This run uses the ASAP7 PDK with modified .lib files. The gates' delay, capacitance and power values were changed, so the results differ from those of the original ASAP7. The other PDK files (.lef, .gds, wire RC) are unchanged.

File: config.mk
export PLATFORM = asap7
export DESIGN_NAME = seq_pattern_gen
export DESIGN_NICKNAME = d
export VERILOG_FILES = /design/src/rtl/seq_pattern_gen.sv
export SDC_FILE = /design/constraint.sdc
export NUM_CORES = 1
export LEC_CHECK = 0
export ABC_AREA = 1
export BC_NLDM_LIB_FILES = /design/modified/asap7sc7p5t_AO_RVT_FF_nldm_211120.lib /design/modified/asap7sc7p5t_INVBUF_RVT_FF_nldm_220122.lib /design/modified/asap7sc7p5t_OA_RVT_FF_nldm_211120.lib /design/modified/asap7sc7p5t_SIMPLE_RVT_FF_nldm_211120.lib /design/modified/asap7sc7p5t_SEQ_RVT_FF_nldm_220123.lib
export BUFFER_PORTS_ARGS = -buffer_cell BUFx2_ASAP7_75t_R
export CORE_ASPECT_RATIO = 0.9
export CORE_MARGIN = 1
export CORE_UTILIZATION = 40
export CORNER = BC
export CTS_CLUSTER_SIZE = 8
export DETAILED_ROUTE_END_ITERATION = 6
export GPL_ROUTABILITY_DRIVEN = 0
export SYNTH_ARGS = -nofsm -noshare
export SYNTH_HDL_FRONTEND = slang
export SYNTH_SLANG_ARGS = --single-unit
File: constraint.sdc
# times in ps, capacitances in fF
create_clock -name clk -period 165 [get_ports clk]
set_clock_uncertainty 20 [all_clocks]
set_input_delay 24.75 -clock clk [delete_from_list [all_inputs] [get_ports clk]]
set_output_delay 24.75 -clock clk [all_outputs]
set_load 2 [all_outputs]
File: src/rtl/seq_pattern_gen.sv
// seq_pattern_gen
// Serial bit-pattern transmitter that drives sequence detectors. A WIDTH-bit
// pattern is sent MSB-first on x, once per repetition, `repeats` times. An
// optional idle gap of `gap` cycles separates consecutive repetitions.
//
// Ports:
//   clk        rising-edge clock
//   reset      synchronous, active-high reset
//   start      begin a job; sampled only in IDLE and ignored while abort=1
//   abort      drop an active job at the next edge (no done pulse)
//   pattern    bits to send, MSB first; latched when start is accepted
//   repeats    repetition count; latched when start is accepted (0 = done only)
//   gap        idle cycles between repetitions; latched when start is accepted
//   x          serial data line (0 whenever valid=0)
//   valid      x carries a pattern bit this cycle
//   pat_end    last bit of a repetition (only together with valid)
//   busy       job in progress, from the first bit to the last bit of the job
//   done       one-cycle pulse after a job completes normally
//   fsm_state  current FSM state, for observation only
//
// Handshake: there is no ready signal. A start is taken on any edge where the
// FSM is in IDLE and abort is low. Outputs follow one cycle after that edge.
// Because done is raised while the FSM is already back in IDLE, a new start
// may be presented in the same cycle that done is high.
module seq_pattern_gen #(
  parameter int WIDTH = 4,
  parameter int CNT_W = 8,
  parameter int GAP_W = 4
) (
  input  logic             clk,
  input  logic             reset,
  input  logic             start,
  input  logic             abort,
  input  logic [WIDTH-1:0] pattern,
  input  logic [CNT_W-1:0] repeats,
  input  logic [GAP_W-1:0] gap,
  output logic             x,
  output logic             valid,
  output logic             pat_end,
  output logic             busy,
  output logic             done,
  output logic [1:0]       fsm_state
);

  localparam logic [1:0] S_IDLE = 2'd0;
  localparam logic [1:0] S_SEND = 2'd1;
  localparam logic [1:0] S_GAP  = 2'd2;

  localparam int BIT_W = (WIDTH > 2) ? $clog2(WIDTH) : 1;
  localparam logic [BIT_W-1:0] LAST_BIT = BIT_W'(WIDTH - 1);
  localparam logic [BIT_W-1:0] PENULT_BIT = BIT_W'(WIDTH - 2);
  localparam logic [CNT_W-1:0] ONE_REP = CNT_W'(1);
  localparam logic [GAP_W-1:0] ONE_GAP = GAP_W'(1);

  logic [1:0]       state;
  logic [WIDTH-1:0] pat_q;     // latched pattern, reloaded every repetition
  logic [WIDTH-1:0] shreg;     // bits still to send in this repetition
  logic [CNT_W-1:0] rep_left;  // repetitions remaining, including the current one
  logic [GAP_W-1:0] gap_q;     // latched gap length
  logic [GAP_W-1:0] gap_left;  // gap cycles remaining, including the current one
  logic [BIT_W-1:0] bit_idx;   // index of the bit currently on x

  assign fsm_state = state;

  always_ff @(posedge clk) begin
    if (reset) begin
      state    <= S_IDLE;
      pat_q    <= '0;
      shreg    <= '0;
      rep_left <= '0;
      gap_q    <= '0;
      gap_left <= '0;
      bit_idx  <= '0;
      x        <= 1'b0;
      valid    <= 1'b0;
      pat_end  <= 1'b0;
      busy     <= 1'b0;
      done     <= 1'b0;
    end else begin
      done    <= 1'b0;
      pat_end <= 1'b0;
      case (state)
        S_IDLE: begin
          x     <= 1'b0;
          valid <= 1'b0;
          busy  <= 1'b0;
          if (start && !abort) begin
            if (repeats != '0) begin
              pat_q    <= pattern;
              rep_left <= repeats;
              gap_q    <= gap;
              shreg    <= pattern << 1;
              x        <= pattern[WIDTH-1];
              valid    <= 1'b1;
              busy     <= 1'b1;
              bit_idx  <= '0;
              state    <= S_SEND;
            end else begin
              // Empty job: finish immediately without touching the line.
              done <= 1'b1;
            end
          end
        end

        S_SEND: begin
          if (abort) begin
            state    <= S_IDLE;
            shreg    <= '0;
            rep_left <= '0;
            gap_left <= '0;
            bit_idx  <= '0;
            x        <= 1'b0;
            valid    <= 1'b0;
            busy     <= 1'b0;
          end else if (bit_idx == LAST_BIT) begin
            // Guard on <= 1 so the counter can never wrap below zero.
            if (rep_left <= ONE_REP) begin
              state    <= S_IDLE;
              rep_left <= '0;
              shreg    <= '0;
              bit_idx  <= '0;
              x        <= 1'b0;
              valid    <= 1'b0;
              busy     <= 1'b0;
              done     <= 1'b1;
            end else begin
              rep_left <= rep_left - ONE_REP;
              if (gap_q == '0) begin
                // Back-to-back repetition: MSB follows the last bit directly.
                shreg   <= pat_q << 1;
                x       <= pat_q[WIDTH-1];
                valid   <= 1'b1;
                busy    <= 1'b1;
                bit_idx <= '0;
              end else begin
                state    <= S_GAP;
                gap_left <= gap_q;
                x        <= 1'b0;
                valid    <= 1'b0;
                busy     <= 1'b1;
              end
            end
          end else begin
            x       <= shreg[WIDTH-1];
            shreg   <= shreg << 1;
            bit_idx <= bit_idx + 1'b1;
            valid   <= 1'b1;
            busy    <= 1'b1;
            pat_end <= (bit_idx == PENULT_BIT);
          end
        end

        S_GAP: begin
          if (abort) begin
            state    <= S_IDLE;
            shreg    <= '0;
            rep_left <= '0;
            gap_left <= '0;
            bit_idx  <= '0;
            x        <= 1'b0;
            valid    <= 1'b0;
            busy     <= 1'b0;
          end else if (gap_left <= ONE_GAP) begin
            state    <= S_SEND;
            gap_left <= '0;
            shreg    <= pat_q << 1;
            x        <= pat_q[WIDTH-1];
            valid    <= 1'b1;
            busy     <= 1'b1;
            bit_idx  <= '0;
          end else begin
            gap_left <= gap_left - ONE_GAP;
            x        <= 1'b0;
            valid    <= 1'b0;
            busy     <= 1'b1;
          end
        end

        default: begin
          state <= S_IDLE;
          x     <= 1'b0;
          valid <= 1'b0;
          busy  <= 1'b0;
        end
      endcase
    end
  end

endmodule
File: asap7_excerpts/config.mk
# Some lines of asap7/config.mk
# A value set with ?= is a default, which the design's own settings replace.
export DONT_USE_CELLS          = *x1p*_ASAP7* *xp*_ASAP7*
export DONT_USE_CELLS          += SDF* ICG*
export IO_PLACER_H             ?= M4
export IO_PLACER_V             ?= M5
export PLACE_DENSITY ?= 0.60
export MIN_ROUTING_LAYER       ?= M2
export MIN_CLK_ROUTING_LAYER   ?= M4
export MAX_ROUTING_LAYER       ?= M7
File: asap7_excerpts/tech.lef
# Some lines of asap7/lef/asap7_tech_1x_201209.lef
LAYER M2
  TYPE ROUTING ;
  DIRECTION HORIZONTAL ;
  WIDTH 0.018 ;
  PITCH 0.045 0.036 ;
END M2
LAYER M3
  TYPE ROUTING ;
  DIRECTION VERTICAL ;
  PITCH 0.036 ;
  WIDTH 0.018 ;
END M3
LAYER M4
  TYPE ROUTING ;
  DIRECTION HORIZONTAL ;
  PITCH 0.048 ;
  WIDTH 0.024 ;
END M4
LAYER M5
  TYPE ROUTING ;
  DIRECTION VERTICAL ;
  PITCH 0.048 ;
  WIDTH 0.024 ;
END M5
LAYER M6
  TYPE ROUTING ;
  DIRECTION HORIZONTAL ;
  PITCH 0.064 ;
  WIDTH 0.032 ;
END M6
LAYER M7
  TYPE ROUTING ;
  DIRECTION VERTICAL ;
  PITCH 0.064 ;
  WIDTH 0.032 ;
  TYPE ROUTING ;
  DIRECTION VERTICAL ;
END M7
# Some lines of asap7/lef/asap7sc7p5t_28_R_1x_220121a.lef
SITE asap7sc7p5t
  CLASS CORE ;
  SIZE 0.054 BY 0.270 ;
END asap7sc7p5t
File: asap7_excerpts/setRC.tcl
# Some lines of asap7/setRC.tcl
# kohm/um and fF/um, for estimates until the routed wires are extracted.
set_layer_rc -layer M2 -resistance 4.62311E-02 -capacitance 1.84542E-01
set_layer_rc -layer M3 -resistance 3.63251E-02 -capacitance 1.53955E-01
set_layer_rc -layer M4 -resistance 2.03083E-02 -capacitance 1.89434E-01
set_layer_rc -layer M5 -resistance 1.93005E-02 -capacitance 1.71593E-01
set_layer_rc -layer M6 -resistance 1.18619E-02 -capacitance 1.76146E-01
set_layer_rc -layer M7 -resistance 1.25311E-02 -capacitance 1.47030E-01
set_wire_rc -signal -resistance 3.23151E-02 -capacitance 1.73323E-01
set_wire_rc -clock -resistance 5.13971E-02 -capacitance 1.44549E-01
File: asap7_excerpts/modified/cells.lib
/* Modified .lib (not the original ASAP7 values) */
/* Excerpt of the modified library that the flow read. It holds, for a selection of cell families,
   the type with the most instances after synthesis of run 1. It also covers part of the worst setup
   path after layout of run 1. Some of that path's arcs have their delay table, with only the index
   points near the path's slews and loads. Where several tables fit an arc's edges, the slowest sets
   its delay; tables that set no delay on this path are left out. The other tables are samples, cut
   to their first index points. Units and nominal conditions, the same in each file, are given once.
   Other cells, attributes and tables are omitted. */
/* /design/modified/asap7sc7p5t_AO_RVT_FF_nldm_211120.lib (modified) */
library (asap7sc7p5t_AO_RVT_FF_nldm_211120) {
  delay_model : table_lookup;
  capacitive_load_unit (1,ff);
  leakage_power_unit : "1pW";
  time_unit : "1ps";
  voltage_unit : "1V";
  nom_voltage : 0.77;
  lu_table_template (delay_template_7x7_x1) {
    variable_1 : input_net_transition;
    variable_2 : total_output_net_capacitance;
  }
  power_lut_template (power_template_7x7_x1) {
    variable_1 : input_transition_time;
    variable_2 : total_output_net_capacitance;
  }
  cell (AO22x2_ASAP7_75t_R) {
    area : 0.1458;
    pin (Y) {
      direction : output;
      function : "(A1 * A2) + (B1 * B2)";
      timing () {
        related_pin : "B1";
        timing_sense : positive_unate;
        timing_type : combinational;
        when : "(!A1 * A2 * B2)";
        cell_rise (delay_template_7x7_x1) {
          index_1 ("5, 10, 20");
          index_2 ("1.44, 2.88, 5.76");
          values ( \
            "13.1104, 15.3095, 19.0325", \
            "13.8781, 16.0725, 19.7946", \
            "15.3533, 17.5543, 21.282" \
          );
        }
      }
    }
    pin (A1) {
      direction : input;
      capacitance : 0.624247;
    }
    pin (A2) {
      direction : input;
      capacitance : 0.678463;
    }
    pin (B1) {
      direction : input;
      capacitance : 0.664225;
    }
    pin (B2) {
      direction : input;
      capacitance : 0.707155;
    }
  }
  cell (AOI21x1_ASAP7_75t_R) {
    area : 0.11664;
    leakage_power () {
      value : 185.015;
    }
    pin (Y) {
      direction : output;
      function : "(!A1 * !B) + (!A2 * !B)";
      internal_power () {
        related_pin : "B";
        when : "(!A1 * !A2)";
        rise_power (power_template_7x7_x1) {
          index_1 ("5, 10, 20");
          index_2 ("0.36, 0.72");
          values ( \
            "0.198128, 0.201045", \
            "0.194794, 0.196412", \
            "0.197383, 0.197962" \
          );
        }
      }
    }
    pin (A1) {
      direction : input;
      capacitance : 1.35137;
    }
    pin (A2) {
      direction : input;
      capacitance : 1.18785;
    }
    pin (B) {
      direction : input;
      capacitance : 1.35337;
    }
  }
}
/* /design/modified/asap7sc7p5t_INVBUF_RVT_FF_nldm_220122.lib (modified) */
library (asap7sc7p5t_INVBUF_RVT_FF_nldm_211120) {
  lu_table_template (delay_template_7x7_x1) {
    variable_1 : input_net_transition;
    variable_2 : total_output_net_capacitance;
  }
  cell (BUFx2_ASAP7_75t_R) {
    area : 0.0729;
    leakage_power () {
      value : 100.025;
    }
    pin (Y) {
      direction : output;
      function : "A";
    }
    pin (A) {
      direction : input;
      capacitance : 0.507797;
    }
  }
  cell (BUFx3_ASAP7_75t_R) {
    area : 0.08748;
    pin (Y) {
      direction : output;
      function : "A";
      timing () {
        related_pin : "A";
        timing_sense : positive_unate;
        timing_type : combinational;
        cell_rise (delay_template_7x7_x1) {
          index_1 ("20, 40");
          index_2 ("2.88, 5.76");
          values ( \
            "20.1193, 23.4536", \
            "24.2978, 27.6696" \
          );
        }
      }
    }
    pin (A) {
      direction : input;
      capacitance : 0.610291;
    }
  }
  cell (INVx1_ASAP7_75t_R) {
    area : 0.04374;
    leakage_power () {
      value : 37.5086;
    }
    pin (Y) {
      direction : output;
      function : "!A";
    }
    pin (A) {
      direction : input;
      capacitance : 0.55381;
    }
  }
  cell (INVx3_ASAP7_75t_R) {
    area : 0.0729;
    pin (Y) {
      direction : output;
      function : "!A";
      timing () {
        related_pin : "A";
        timing_sense : negative_unate;
        timing_type : combinational;
        cell_rise (delay_template_7x7_x1) {
          index_1 ("10, 20, 40");
          index_2 ("5.76, 11.52");
          values ( \
            "6.86781, 10.4556", \
            "8.98718, 12.7912", \
            "12.0362, 17.0322" \
          );
        }
      }
    }
    pin (A) {
      direction : input;
      capacitance : 1.58715;
    }
  }
}
/* /design/modified/asap7sc7p5t_OA_RVT_FF_nldm_211120.lib (modified) */
library (asap7sc7p5t_OA_RVT_FF_nldm_211120) {
  lu_table_template (delay_template_7x7_x1) {
    variable_1 : input_net_transition;
    variable_2 : total_output_net_capacitance;
  }
  cell (OAI21x1_ASAP7_75t_R) {
    area : 0.11664;
    leakage_power () {
      value : 228.937;
    }
    pin (Y) {
      direction : output;
      function : "(!A1 * !A2) + (!B)";
      timing () {
        related_pin : "A1";
        timing_sense : negative_unate;
        timing_type : combinational;
        cell_rise (delay_template_7x7_x1) {
          index_1 ("5, 10, 20");
          index_2 ("0.72, 1.44");
          values ( \
            "7.01417, 8.77684", \
            "8.39916, 10.1342", \
            "10.7105, 12.8565" \
          );
        }
      }
    }
    pin (A1) {
      direction : input;
      capacitance : 1.11529;
    }
    pin (A2) {
      direction : input;
      capacitance : 0.971028;
    }
    pin (B) {
      direction : input;
      capacitance : 1.241;
    }
  }
}
/* /design/modified/asap7sc7p5t_SIMPLE_RVT_FF_nldm_211120.lib (modified) */
library (asap7sc7p5t_SIMPLE_RVT_FF_nldm_250407) {
  lu_table_template (delay_template_7x7) {
    variable_1 : input_net_transition;
    variable_2 : total_output_net_capacitance;
  }
  power_lut_template (power_template_7x7) {
    variable_1 : input_transition_time;
    variable_2 : total_output_net_capacitance;
  }
  cell (AND2x2_ASAP7_75t_R) {
    area : 0.08748;
    cell_leakage_power : 117.892;
    leakage_power () {
      value : 117.892;
    }
    pin (Y) {
      direction : output;
      function : "(A * B)";
      timing () {
        related_pin : "A";
        timing_sense : positive_unate;
        timing_type : combinational;
        cell_rise (delay_template_7x7) {
          index_1 ("5, 10, 20");
          index_2 ("1.44, 2.88");
          values ( \
            "18.4713, 21.6342", \
            "19.7043, 22.8641", \
            "21.9046, 25.0812" \
          );
        }
      }
    }
    pin (A) {
      direction : input;
      capacitance : 0.689943;
    }
    pin (B) {
      direction : input;
      capacitance : 0.703953;
    }
  }
  cell (NAND2x1_ASAP7_75t_R) {
    area : 0.08748;
    cell_leakage_power : 186.938;
    leakage_power () {
      value : 186.938;
    }
    pin (Y) {
      direction : output;
      function : "(!A) + (!B)";
      internal_power () {
        related_pin : "B";
        rise_power (power_template_7x7) {
          index_1 ("5, 10");
          index_2 ("0.72, 1.44");
          values ( \
            "0.243452, 0.266172", \
            "0.222043, 0.241755" \
          );
        }
      }
    }
    pin (A) {
      direction : input;
      capacitance : 1.01424;
    }
    pin (B) {
      direction : input;
      capacitance : 1.01572;
    }
  }
  cell (NAND3x2_ASAP7_75t_R) {
    area : 0.2916;
    pin (Y) {
      direction : output;
      function : "(!A) + (!B) + (!C)";
      timing () {
        related_pin : "C";
        timing_sense : negative_unate;
        timing_type : combinational;
        cell_fall (delay_template_7x7) {
          index_1 ("5, 10, 20");
          index_2 ("5.76, 11.52, 23.04");
          values ( \
            "8.90409, 13.3859, 22.3057", \
            "9.59533, 14.0898, 23.014", \
            "10.6255, 15.2255, 24.1609" \
          );
        }
      }
    }
    pin (A) {
      direction : input;
      capacitance : 2.71763;
    }
    pin (B) {
      direction : input;
      capacitance : 2.65168;
    }
    pin (C) {
      direction : input;
      capacitance : 2.46026;
    }
  }
  cell (NOR2x1_ASAP7_75t_R) {
    area : 0.08748;
    cell_leakage_power : 112.847;
    leakage_power () {
      value : 112.847;
    }
    pin (Y) {
      direction : output;
      function : "(!A * !B)";
      timing () {
        related_pin : "A";
        timing_sense : negative_unate;
        timing_type : combinational;
        cell_rise (delay_template_7x7) {
          index_1 ("10, 20, 40");
          index_2 ("0.72, 1.44");
          values ( \
            "6.80184, 8.45846", \
            "8.13618, 10.1113", \
            "9.92939, 12.3597" \
          );
        }
      }
      timing () {
        related_pin : "B";
        timing_sense : negative_unate;
        timing_type : combinational;
        cell_fall (delay_template_7x7) {
          index_1 ("5, 10");
          index_2 ("0.72, 1.44");
          values ( \
            "4.84226, 6.3739", \
            "5.95874, 7.62075" \
          );
        }
      }
    }
    pin (A) {
      direction : input;
      capacitance : 1.27464;
    }
    pin (B) {
      direction : input;
      capacitance : 1.2919;
    }
  }
  cell (OR2x2_ASAP7_75t_R) {
    area : 0.08748;
    cell_leakage_power : 166.606;
    leakage_power () {
      value : 166.606;
    }
    pin (Y) {
      direction : output;
      function : "(A) + (B)";
      timing () {
        related_pin : "A";
        timing_sense : positive_unate;
        timing_type : combinational;
        cell_rise (delay_template_7x7) {
          index_1 ("5, 10");
          index_2 ("1.44, 2.88, 5.76");
          values ( \
            "10.8556, 12.6456, 15.8012", \
            "12.0417, 13.8271, 16.9886" \
          );
        }
      }
    }
    pin (A) {
      direction : input;
      capacitance : 0.470778;
    }
    pin (B) {
      direction : input;
      capacitance : 0.469074;
    }
  }
  cell (XOR2x2_ASAP7_75t_R) {
    area : 0.16038;
    cell_leakage_power : 189.264;
    leakage_power () {
      value : 189.264;
    }
    pin (Y) {
      direction : output;
      function : "(A * !B) + (!A * B)";
      timing () {
        related_pin : "A";
        timing_sense : non_unate;
        timing_type : combinational;
        cell_rise (delay_template_7x7) {
          index_1 ("5, 10, 20");
          index_2 ("1.44, 2.88, 5.76");
          values ( \
            "26.0527, 28.9684, 33.9319", \
            "27.7076, 30.628, 35.5905", \
            "30.5857, 33.5086, 38.4742" \
          );
        }
      }
    }
    pin (A) {
      direction : input;
      capacitance : 1.19499;
    }
    pin (B) {
      direction : input;
      capacitance : 1.29809;
    }
  }
}
/* /design/modified/asap7sc7p5t_SEQ_RVT_FF_nldm_220123.lib (modified) */
library (asap7sc7p5t_SEQ_RVT_FF_nldm_220123) {
  lu_table_template (delay_template_7x7) {
    variable_1 : input_net_transition;
    variable_2 : total_output_net_capacitance;
  }
  power_lut_template (passive_power_template_7x1) {
    variable_1 : input_transition_time;
  }
  cell (DFFHQNx1_ASAP7_75t_R) {
    area : 0.2916;
    leakage_power () {
      value : 236.596;
    }
    pin (QN) {
      direction : output;
      function : "IQN";
    }
    pin (CLK) {
      direction : input;
      capacitance : 0.53767;
      internal_power () {
        when : "(!D * !QN)";
        fall_power (passive_power_template_7x1) {
          index_1 ("5, 10, 20");
          values ( \
            "0.532855, 0.528554, 0.524725" \
          );
        }
      }
    }
    pin (D) {
      direction : input;
      capacitance : 0.639991;
    }
    ff (IQN,IQNN) {
      clocked_on : "CLK";
      next_state : "!D";
    }
  }
  cell (DFFHQNx2_ASAP7_75t_R) {
    area : 0.30618;
    pin (QN) {
      direction : output;
      function : "IQN";
      timing () {
        related_pin : "CLK";
        timing_sense : non_unate;
        timing_type : rising_edge;
        cell_fall (delay_template_7x7) {
          index_1 ("20, 40, 80");
          index_2 ("5.76, 11.52");
          values ( \
            "41.0955, 48.4388", \
            "44.0564, 51.3986", \
            "47.945, 55.2781" \
          );
        }
      }
    }
    pin (CLK) {
      direction : input;
      capacitance : 0.537618;
    }
    pin (D) {
      direction : input;
      capacitance : 0.6402;
    }
    ff (IQN,IQNN) {
      clocked_on : "CLK";
      next_state : "!D";
    }
  }
}
Results with the modified .lib:
Word-level counts from Yosys, hierarchy flattened
Cells that the tools add are included.
{"block": "word_totals", "input_bits": 20, "memories": 0, "mem_bits_rw": 0, "regBits": 33, "wordCells": 114, "mem_bits_ro": 0, "latchBits": 0, "output_inout_bits": 7}
{"block": "classes", "n_bitwise": 1, "n_lt_le_gt_ge": 2, "n_reduce_logical": 13, "add_sub_neg": 3, "shifts": 0, "div_mod_pow": 0, "multipliers": 0, "eq_ne": 13, "mux": 70}
{"cell": "$mux W4", "n": 14}
{"cell": "$mux W8", "n": 6}
{"cell": "$mux W2", "n": 16}
{"cell": "$mux W1", "n": 25}
{"cell": "$pmux W8 S3", "n": 1}
{"cell": "$reduce_and A5 Y1", "n": 3}
{"cell": "$ne A3 B3 Y1 const B", "n": 4}
{"cell": "$pmux W2 S3", "n": 2}
{"cell": "$pmux W4 S3", "n": 1}
{"cell": "$pmux W1 S3", "n": 3}
{"cell": "$le A8 B1 Y1 const B", "n": 1}
{"cell": "$pmux W4 S2", "n": 1}
{"cell": "$reduce_bool A8 Y1", "n": 1}
{"cell": "$sub A8 B1 Y8 const B", "n": 1}
{"cell": "$eq A2 B2 Y1 const B", "n": 3}
{"cell": "$ne A2 B2 Y1 const B", "n": 3}
{"cell": "$ne A5 B5 Y1 const B", "n": 1}
{"cell": "$le A4 B1 Y1 const B", "n": 1}
{"cell": "$logic_not A4 Y1", "n": 1}
{"cell": "$ne A4 B4 Y1 const B", "n": 1}
{"cell": "$reduce_and A4 Y1", "n": 1}
{"cell": "$reduce_or A4 Y1", "n": 1}
{"cell": "$sub A4 B1 Y4 const B", "n": 1}
{"cell": "$reduce_and A3 Y1", "n": 1}
{"cell": "other kinds (9)", "n": 9}

Logic depth before layout (Yosys ltp)
Gate-level depths: netlist of run 1.
{"block": "logic_depth", "ltp_word": 6, "mapped_depth": 10, "ltp_nobuf": 10}

Least setup slack after synthesis of run 1
No wires, ideal clock.
{"block": "synth_path", "kind": "register to register", "startpoint": "register state[1], in the netlist fsm_state[1]", "endpoint": "register rep_left[6]", "stages_incl_launch_ff": 10, "required_time_ps": 134.0, "t_arrival_ps": 136.3, "setup_ps": 11.0, "slack_ps": -2.4, "period_less_slack_ps": 167.4, "path_buffers": 2, "cell_sequence": "DFFHQNx1 > BUFx6f > NAND3x2 > NOR2x2 > NOR3x2 > NAND2x2 > BUFx12f > AOI21x1 > OAI21x1 > INVx2"}
{"block": "synth_via", "elab_chain_cells": 3, "word_cells_on_any_way": 10, "classes_between": "eq/ne (6); mux (1); reduce/logical (3)"}
{"element": "start, declared", "line_no": "55", "text": "logic [1:0] state;"}
{"element": "start signal, assigned", "line_no": "67", "text": "state <= S_IDLE;"}
{"element": "start signal, assigned", "line_no": "97", "text": "state <= S_SEND;"}
{"element": "start signal, assigned", "line_no": "107", "text": "state <= S_IDLE;"}
{"element": "$eq A2 B1 Y1, or another cell as far along", "line_no": "82", "text": "case (state)"}
{"element": "$ne A3 B3 Y1 (no source line), or another cell as far along"}
{"element": "$reduce_and A5 Y1 (no source line)"}
{"element": "end signal, assigned", "line_no": "90", "text": "rep_left <= repeats;"}
{"element": "end signal, assigned", "line_no": "127", "text": "rep_left <= rep_left - ONE_REP;"}
{"element": "end, declared", "line_no": "58", "text": "logic [CNT_W-1:0] rep_left;"}
Parallel ways exist; a longest one is shown, timed or not.
A chain may end at the register's enable or synchronous reset.

Worst setup path after layout of run 1
{"block": "layout_path", "startpoint": "register state[0], in the netlist fsm_state[0]", "endpoint": "register rep_left[2]"}
The elaborated chain is that of the path after synthesis.

Cells and area after synthesis of run 1, for the excerpt's cell types
{"cell": "INVx1", "n": 41, "total_area_um2": 1.793}
{"cell": "DFFHQNx1", "n": 32, "total_area_um2": 9.331}
{"cell": "NAND2x1", "n": 31, "total_area_um2": 2.712}
{"cell": "NOR2x1", "n": 28, "total_area_um2": 2.449}
{"cell": "AOI21x1", "n": 26, "total_area_um2": 3.033}
{"cell": "OAI21x1", "n": 11, "total_area_um2": 1.283}
{"cell": "AND2x2", "n": 5, "total_area_um2": 0.437}
{"cell": "XOR2x2", "n": 4, "total_area_um2": 0.642}
{"cell": "BUFx2", "n": 4, "total_area_um2": 0.292}
{"cell": "OR2x2", "n": 2, "total_area_um2": 0.175}
{"cell": "NAND3x2", "n": 1, "total_area_um2": 0.292}
{"cell": "INVx3", "n": 1, "total_area_um2": 0.073}
{"cell": "other types (20)", "n": 66, "total_area_um2": 7.727}
{"cell": "total", "n": 252, "total_area_um2": 30.239}

Slew, load and delay along the final worst setup path of run 1
Extracted parasitics: loads include the wires, and delays are computed at the effective capacitance, not at the whole load.
{"block": "layout_path_start", "kind": "register to register", "launch_clock_arrival_ps": 43.3}
{"cell": "DFFHQNx2", "arc": "CLK -> QN", "edge_in_out": "rise -> fall", "input_wire_delay_ps": 0.0, "in_slew_ps": 28.2, "load_fF": 7.12, "arc_delay_ps": 43.6}
{"cell": "INVx3", "arc": "A -> Y", "edge_in_out": "fall -> rise", "input_wire_delay_ps": 0.8, "in_slew_ps": 25.3, "load_fF": 6.27, "arc_delay_ps": 10.0}
{"cell": "NAND3x2", "arc": "C -> Y", "edge_in_out": "rise -> fall", "input_wire_delay_ps": 0.4, "in_slew_ps": 13.1, "load_fF": 6.27, "arc_delay_ps": 10.1}
{"cell": "AOI21x1", "arc": "B -> Y", "edge_in_out": "fall -> rise", "input_wire_delay_ps": 0.7, "in_slew_ps": 19.9, "load_fF": 4.68, "arc_delay_ps": 18.5}
{"cell": "BUFx3", "arc": "A -> Y", "edge_in_out": "rise -> rise", "input_wire_delay_ps": 0.2, "in_slew_ps": 28.2, "load_fF": 3.36, "arc_delay_ps": 22.3}
{"cell": "AO22x2", "arc": "B1 -> Y", "edge_in_out": "rise -> rise", "input_wire_delay_ps": 0.2, "in_slew_ps": 12.3, "load_fF": 1.69, "arc_delay_ps": 14.5}
{"cell": "NOR2x1", "arc": "B -> Y", "edge_in_out": "rise -> fall", "input_wire_delay_ps": 0.3, "in_slew_ps": 8.2, "load_fF": 1.34, "arc_delay_ps": 6.9}
{"cell": "NOR2x1", "arc": "A -> Y", "edge_in_out": "fall -> rise", "input_wire_delay_ps": 0.1, "in_slew_ps": 12.8, "load_fF": 0.74, "arc_delay_ps": 7.2}
{"block": "layout_capture", "t_arrival_ps": 179.1, "required_time_ps": 182.3, "slack_ps": 3.2}

Results with the modified .lib:
==> metrics.md, run 1 <==
| Metric | Value |
|---|---|
| HPWL after DPL | `460.1 um` |
| Crit Path Max Fanout | `5` |
| Total track usage | `6.857%` |
| CP Class | `reg2reg` |
| HP Class | `in2reg` |
| Sequential share of the synthesized area | `30.86%` |
| H-tree Lvls | `2` |
| Number of port buffers | `26` |
| Die Span Y | `between 10 and 15 um` |
| # IOs | `27` |
| Yosys warnings | `1` |
| # DRC | `0` |
| Top cells by area, synth | `DFFHQNx1 (31%), AOI21x1 (10%), NAND2x1 (9.0%)` |
| Die area | `between 100 and 150 um^2` |
| Detailed-route wire length per cell | `approximately 1.4 um` |
| Total global routing overflow | `0` |
| Worst-Margin Slew | `54.38 ps` |
| Nets | `369` |
| Final core utilization | `54.52%` |
| Rows | `30` |
| Max_cap viols | `0` |
| Leak | `45.29 nW` |
| Setup violations, final | `0` |
| Pre-antenna DRT Iters | `4` |
| Worst r2r path cells | `7` |
| Maximum VDD drop | `3613 uV` |
| Initial Util | `around 41%` |
| Routed Wire Length | `around 590 um` |
| Post-Syn Nets | `around 270` |
| Critical path origin | `fsm_state[0]$_SDFFE_PP0P_` |
| Yosys cell types | `32` |
| Vias in the first global route | `~2,300` |
| Final hold slack | `roughly 1.3 ps` |
| Most frequent cells in the layout | `BUFx2 (55), BUFx3 (41), INVx1 (39), DFFHQNx1 (30), NAND2x1 (28)` |
| Pin count of the biggest net entering global routing | `12` |
| Total number of vias | `2,365` |
| Worst skew pair latency | `roughly 44 ps` |
| Tmin final | `161.8 ps` |
| Synth top area share | `30.86%` |
| # diodes | `0` |
| FF-to-FF End | `rep_left[2]$_SDFFE_PP0P_` |
| Max layer used | `M5` |
| Status | `finished clean` |
| Fmax | `6179 MHz` |
| Final total power | `609.5 uW` |
| Slew HR | `83.01%` |
| DRT iter0 DRCs | `32` |
| Crit path to | `rep_left[2]$_SDFFE_PP0P_` |
| RSZ-0062 raised after global routing | `yes` |
| Avg Cell Area, Syn | `between 0.1 and 0.15 um^2` |
| Final ANT Viol Nets | `0` |
| Leading area contributor after synthesis | `DFFHQNx1` |
| Num CTS Buffers | `5` |
| Synth-to-layout area growth | `33.27%` |
| # fillers | `around 420` |
| M3 WL | `277 um` |
| Commonest non-fill, non-tap cell in the layout | `BUFx2` |
| R2r setup slk | `3 ps` |
| Clock transition at path regs | `28 ps` |
| Mapped Area | `30.24 um^2` |
| Bufs on Longest Clock Path | `2` |
| Post-synth ARST share | `0%` |
| First-pass GRT wire length | `991 um` |
| CP Launch Type | `flop` |
| Synth Register Bits | `32` |
| Mapped Cells | `about 250` |
| WL M2 | `257 um` |
| Final Hold Vio Count | `0` |
| Fin crit share | `98.09%` |
| Required time worst endpoint | `182 ps` |
| Die width | `approximately 11 um` |
| Core Region | `73.92 um^2` |
| Dominant synthesized flop cell | `DFFHQNx1` |
| Via/cell ratio | `around 5.8` |
| Nature of the critical path endpoint | `flop` |
| M4 WL post-DR | `roughly 38 um` |
| CTS tree | `built` |
| Clock Tree Root | `BUFx2` |
| Final Max Slew Viols | `0` |
| Critical R2R Launch | `fsm_state[0]$_SDFFE_PP0P_` |
| Pwr dens | `15,120 mW/mm^2` |
| WP data arrival | `179 ps` |
| Clock sinks | `32` |
| Share of post-route cells with drive strength above 1 | `43.14%` |
through the flow:
step / std cells / instance area, um^2 / TNS [ps] / setup slack, ps
2_1_floorplan: 252 / 30.36 / -4.185 / -2.252
3_3_place_gp: 365 / 36.33 / -44.43 / -4.539
3_5_place_dp: 365 / 36.33 / -77.58 / -6.461
4_1_cts: 400 / 39.10 / 0 / 0.5160
5_1_grt: 410 / 40.30 / -7.259 / -1.758
6_report: 410 / 40.30 / 0 / 3.152
report_power, final:
group | switching [mW] | total (mW) | internal, mW
sequential | 0.0138 | 0.245 | 0.231
combinational | 0.137 | 0.222 | 0.0854
clock | 0.110 | 0.142 | 0.0327
area by class of cell:
| class | count | area [um^2] | area share, % |
|---|---|---|---|
| multi-input cells | 166 | 18.39 | 45.62 |
| flip-flops and latches | 32 | 9.360 | 23.23 |
| repair buffers | 96 | 7.932 | 19.68 |
| inverters | 48 | 2.304 | 5.716 |
| well taps | 60 | 1.750 | 4.342 |
| clock buffers | 5 | 0.3645 | 0.9045 |
| clock inverters | 3 | 0.2041 | 0.5065 |
worst min path at each step:
stage	from	to	depth (start not counted)
detailed placement	pat_q[2]$_SDFFE_PP0P_	pat_q[2]$_SDFFE_PP0P_	1
global placement	pat_q[2]$_SDFFE_PP0P_	pat_q[2]$_SDFFE_PP0P_	1
global route	start	done$_SDFF_PP0_	5
floorplan	pattern[3]	x$_SDFF_PP0_	2
CTS	start	done$_SDFF_PP0_	5
finish	start	done$_SDFF_PP0_	5
metal layers:
| metal | vias up | GRT usage, % |
|---|---|---|
| M3 | 86 | 13.69 |
| M2 | 1255 | 15.82 |
| M5 | 0 | 1.744 |
| M7 | - | 0 |
| M6 | 0 | 0 |
| M4 | 24 | 1.942 |
| M1 | 1000 | - |
sequential cells by signal (all words and copies together) (netlist names):
register,cells
bit_idx,2
busy,1
done,1
fsm_state,2
gap_left,4
gap_q,4
pat_end,1
pat_q,4
rep_left,8
shreg,3
valid,1
x,1
synth_stat cells, types with 2 or more instances:
| cell | count |
|---|---|
| AND2x2 | 5 |
| AND3x1 | 2 |
| AO21x1 | 18 |
| AO32x1 | 2 |
| AOI211x1 | 2 |
| AOI21x1 | 26 |
| BUFx2 | 4 |
| DFFHQNx1 | 32 |
| INVx1 | 41 |
| INVx2 | 6 |
| NAND2x1 | 31 |
| NAND2x2 | 2 |
| NAND3x1 | 7 |
| NOR2x1 | 28 |
| OA21x2 | 11 |
| OAI21x1 | 11 |
| OAI22x1 | 5 |
| OR2x2 | 2 |
| XOR2x2 | 4 |
kinds of logic (layout without fill, tap and decap cells):
logic type,count (synthesis),in the layout,share of synthesized area [%]
buffers and inverters,55,152,10.03
DFF,32,32,30.86
AOI/OAI and AO/OA,77,77,28.45
and+or+nand+nor,83,84,28.01
xor gates and xnor gates,5,5,2.652
worst max-delay path: stages, from the launching register on:
cell and delay (ps):
DFFHQNx2 44, INVx3 10, NAND3x2 10, AOI21x1 19
BUFx3 22, AO22x2 15, NOR2x1 7, NOR2x1 7
repair_timing:
item | CTS | global route
endpoints found under the hold margin | 27 | 0
hold buffers | 26 | 0
gates cloned | 1 | 0
pin swaps | 2 | 13
setup buffers | 0 | 10
resized for setup | 6 | 13
endpoints found under the setup margin | 10 | 17
Power figures use the tool's default switching activity.
==> run 2, diff against run 1 <==
--- a/config.mk
+++ b/config.mk
@@ -10,11 +10,13 @@
 export BUFFER_PORTS_ARGS = -buffer_cell BUFx2_ASAP7_75t_R
 export CORE_ASPECT_RATIO = 0.9
 export CORE_MARGIN = 1
-export CORE_UTILIZATION = 40
+export CORE_UTILIZATION = 53
 export CORNER = BC
 export CTS_CLUSTER_SIZE = 8
 export DETAILED_ROUTE_END_ITERATION = 6
 export GPL_ROUTABILITY_DRIVEN = 0
+export HOLD_SLACK_MARGIN = 2.0
+export PLACE_DENSITY = 0.78
 export SYNTH_ARGS = -nofsm -noshare
 export SYNTH_HDL_FRONTEND = slang
 export SYNTH_SLANG_ARGS = --single-unit
Results with the modified .lib:
==> metrics.md, run 2 (synthesis results as in run 1) <==
| Metric | Value |
|---|---|
| Num CTS Buffers | `5` |
| Share of post-route cells with drive strength above 1 | `40.18%` |
| Failing checks | `negative setup slack` |
| Number of flip-flops under the largest register name | `8` |
| Final total power | `598.6 uW` |
| HPWL after DPL | `433.8 um` |
| Clock sinks | `32` |
| Final worst slack | `-1.006 ps` |
| CP max stage delay | `44 ps` |
| Sequential share of power | `41.4%` |
| Fin Setup TNS | `-1.158 ps` |
| Largest reg by FF count | `rep_left` |
| Die Span Y | `9.166 um` |
| CTS tree | `built` |
| Nature of the critical path endpoint | `flop` |
| Worst skew pair latency | `43 ps` |
| Design Area, Final | `38.96 um^2` |
| Routed Wire Length | `583 um` |
| # IOs | `27` |
| Rows | `26` |
| Nets | `360` |
| Fin crit share | `100.6%` |
| Non-filler instance count after layout | `approximately 400` |
| Clock transition at path regs | `about 28 ps` |
| Dpl cells | `353` |
| Via/cell ratio | `roughly 6.0` |
| Final ANT Viol Nets | `0` |
| Critical R2R Launch | `fsm_state[1]$_SDFFE_PP0P_` |
| Required time worst endpoint | `180 ps` |
| Fmax | `6024 MHz` |
| Die width | `9.962 um` |
| Dpl cell area | `between 30 and 40 um^2` |
| Hold Path Depth | `6` |
| Clock power frac | `23.1%` |
| Most frequent cells in the layout | `BUFx2 (60), INVx1 (41), NAND2x1 (30), DFFHQNx1 (29), BUFx3 (27)` |
| Vias in the first global route | `2,241` |
| Clock Tree Root | `BUFx2` |
| FF-to-FF End | `gap_left[3]$_SDFFE_PP0P_` |
| Total global routing overflow | `0` |
| NetSw | `254.3 uW` |
| Tmin final | `166.0 ps` |
| R2r setup slk | `-1 ps` |
| RSZ-0062 raised after global routing | `yes` |
| Status | `finished, violations left` |
| Crit-path cells | `NAND2x1 > INVx2 > NOR2x2 > INVx3 > AOI211x1 > BUFx6f > AO21x1 > AOI21x1` |
| Worst slack, placed | `-7.330 ps` |
| Total track usage | `8.210%` |
| Pin count of the biggest net entering global routing | `16` |
| # fillers | `312` |
| DRT iter0 DRCs | `17` |
| Int Pwr | `344.2 uW` |
| CP Class | `reg2reg` |
| Bufs on Longest Clock Path | `2` |
| Final Max Slew Viols | `0` |
| Synth-to-layout area growth | `28.83%` |
| Die area | `roughly 90 um^2` |
| WP data arrival | `181 ps` |
| CP Launch Type | `flop` |
| Detailed-route wire length per cell | `1.483 um` |
| Max_cap viols | `0` |
| Commonest non-fill, non-tap cell in the layout | `BUFx2` |
| Pwr dens | `15,370 mW/mm^2` |
| Net Sw Frac | `42.49%` |
| CP max stage cell | `DFFHQNx2` |
| Worst Hold End | `rep_left[3]$_SDFFE_PP0P_` |
| Crit Path Max Fanout | `10` |
| Multi-input logic area | `18.20 um^2` |
| Worst r2r path cells | `8` |
| First-pass GRT wire length | `979 um` |
| Pre-antenna DRT Iters | `2` |
| Core Region | `approximately 55 um^2` |
| Slew HR | `82.05%` |
| # diodes | `0` |
| # DRC | `0` |
| Number of port buffers | `26` |
| Comb pwr share | `35.6%` |
| Worst-Margin Slew | `57.45 ps` |
| Final Hold Vio Count | `0` |
| Setup violations, final | `3` |
| Total number of vias | `2,346` |
| Worst hold start | `repeats[3]` |
| Maximum VDD drop | `between 4000 and 5000 uV` |
| Leak | `43.25 nW` |
| HP Class | `in2reg` |
| Initial Util | `54.64%` |
| H-tree Lvls | `2` |
| Register area | `9.375 um^2` |
## run 2: changes by cell type in the layout (fill, tap and decap cells not counted), moves of 2 or more
cell	previous run	this run
BUFx2	55	60
NAND2x2	6	4
INVx1	39	41
NAND2x1	28	30
BUFx3	41	27
## run 2: repair_timing
| item | CTS | global route |
|---|---|---|
| resized for setup | 3 | 6 |
| cloned | 0 | 1 |
| pin swaps | 1 | 7 |
| setup endpoints to repair | 6 | 19 |
| hold buffers | 29 | 0 |
| endpoints found under the hold margin | 20 | 0 |
| setup buffers | 0 | 2 |
## run 2: worst max path at each step
stage	start	slack [ps]	to
2_1_floorplan	fsm_state[1]$_SDFFE_PP0P_	-2	rep_left[6]$_SDFFE_PP0P_
3_3_place_gp	abort	-4	busy$_SDFF_PP0_
3_5_place_dp	fsm_state[1]$_SDFFE_PP0P_	-7	gap_left[3]$_SDFFE_PP0P_
4_1_cts	fsm_state[0]$_SDFFE_PP0P_	-0.2	rep_left[0]$_SDFFE_PP0P_
5_1_grt	fsm_state[1]$_SDFFE_PP0P_	-5	fsm_state[1]
6_report	fsm_state[1]$_SDFFE_PP0P_	-1	gap_left[3]$_SDFFE_PP0P_
## run 2: power groups by stage
| stage | clock [mW] | combinational, mW | sequential, mW |
|---|---|---|---|
| 2_1_floorplan | 0 | 0.159 | 0.256 |
| 3_3_place_gp | 0 | 0.196 | 0.255 |
| 3_5_place_dp | 0 | 0.197 | 0.256 |
| 4_1_cts | 0.141 | 0.207 | 0.248 |
| 5_1_grt | 0.149 | 0.223 | 0.249 |
| 6_report | 0.138 | 0.213 | 0.248 |
## run 2: cell type report
class,instances,area share (%)
clock buffers,5,0.9356
clock inverters,3,0.5240
inverters,48,5.726
multi-input cells,166,46.71
flip-flops and latches,32,24.06
well taps,52,3.892
repair buffers,87,18.15
## run 2: worst max-delay path: cells and delay by family (launching register included)
family,cells,cell delay (ps)
DFF,1,44
AOI/OAI and AO/OA,3,32
and+or+nand+nor,2,20
buffers and inverters,3,40
## run 2: layer usage
layer | routed length (um) | track usage (%) | up-vias
M7 | 0 | 0 | -
M6 | 0 | 0 | 0
M5 | 19 | 2.371 | 0
M4 | 50 | 3.004 | 24
M3 | 269 | 15.04 | 116
M2 | 243 | 19.64 | 1224
M1 | - | - | 982
## run 2: metrics by stage
step           utilization, %  hold WS [ps]
2_1_floorplan               -         7.310
3_3_place_gp            64.59         9.090
3_5_place_dp            64.59         9.750
4_1_cts                 69.60         2.774
5_1_grt                 70.39         3.248
6_report                70.39         4.293
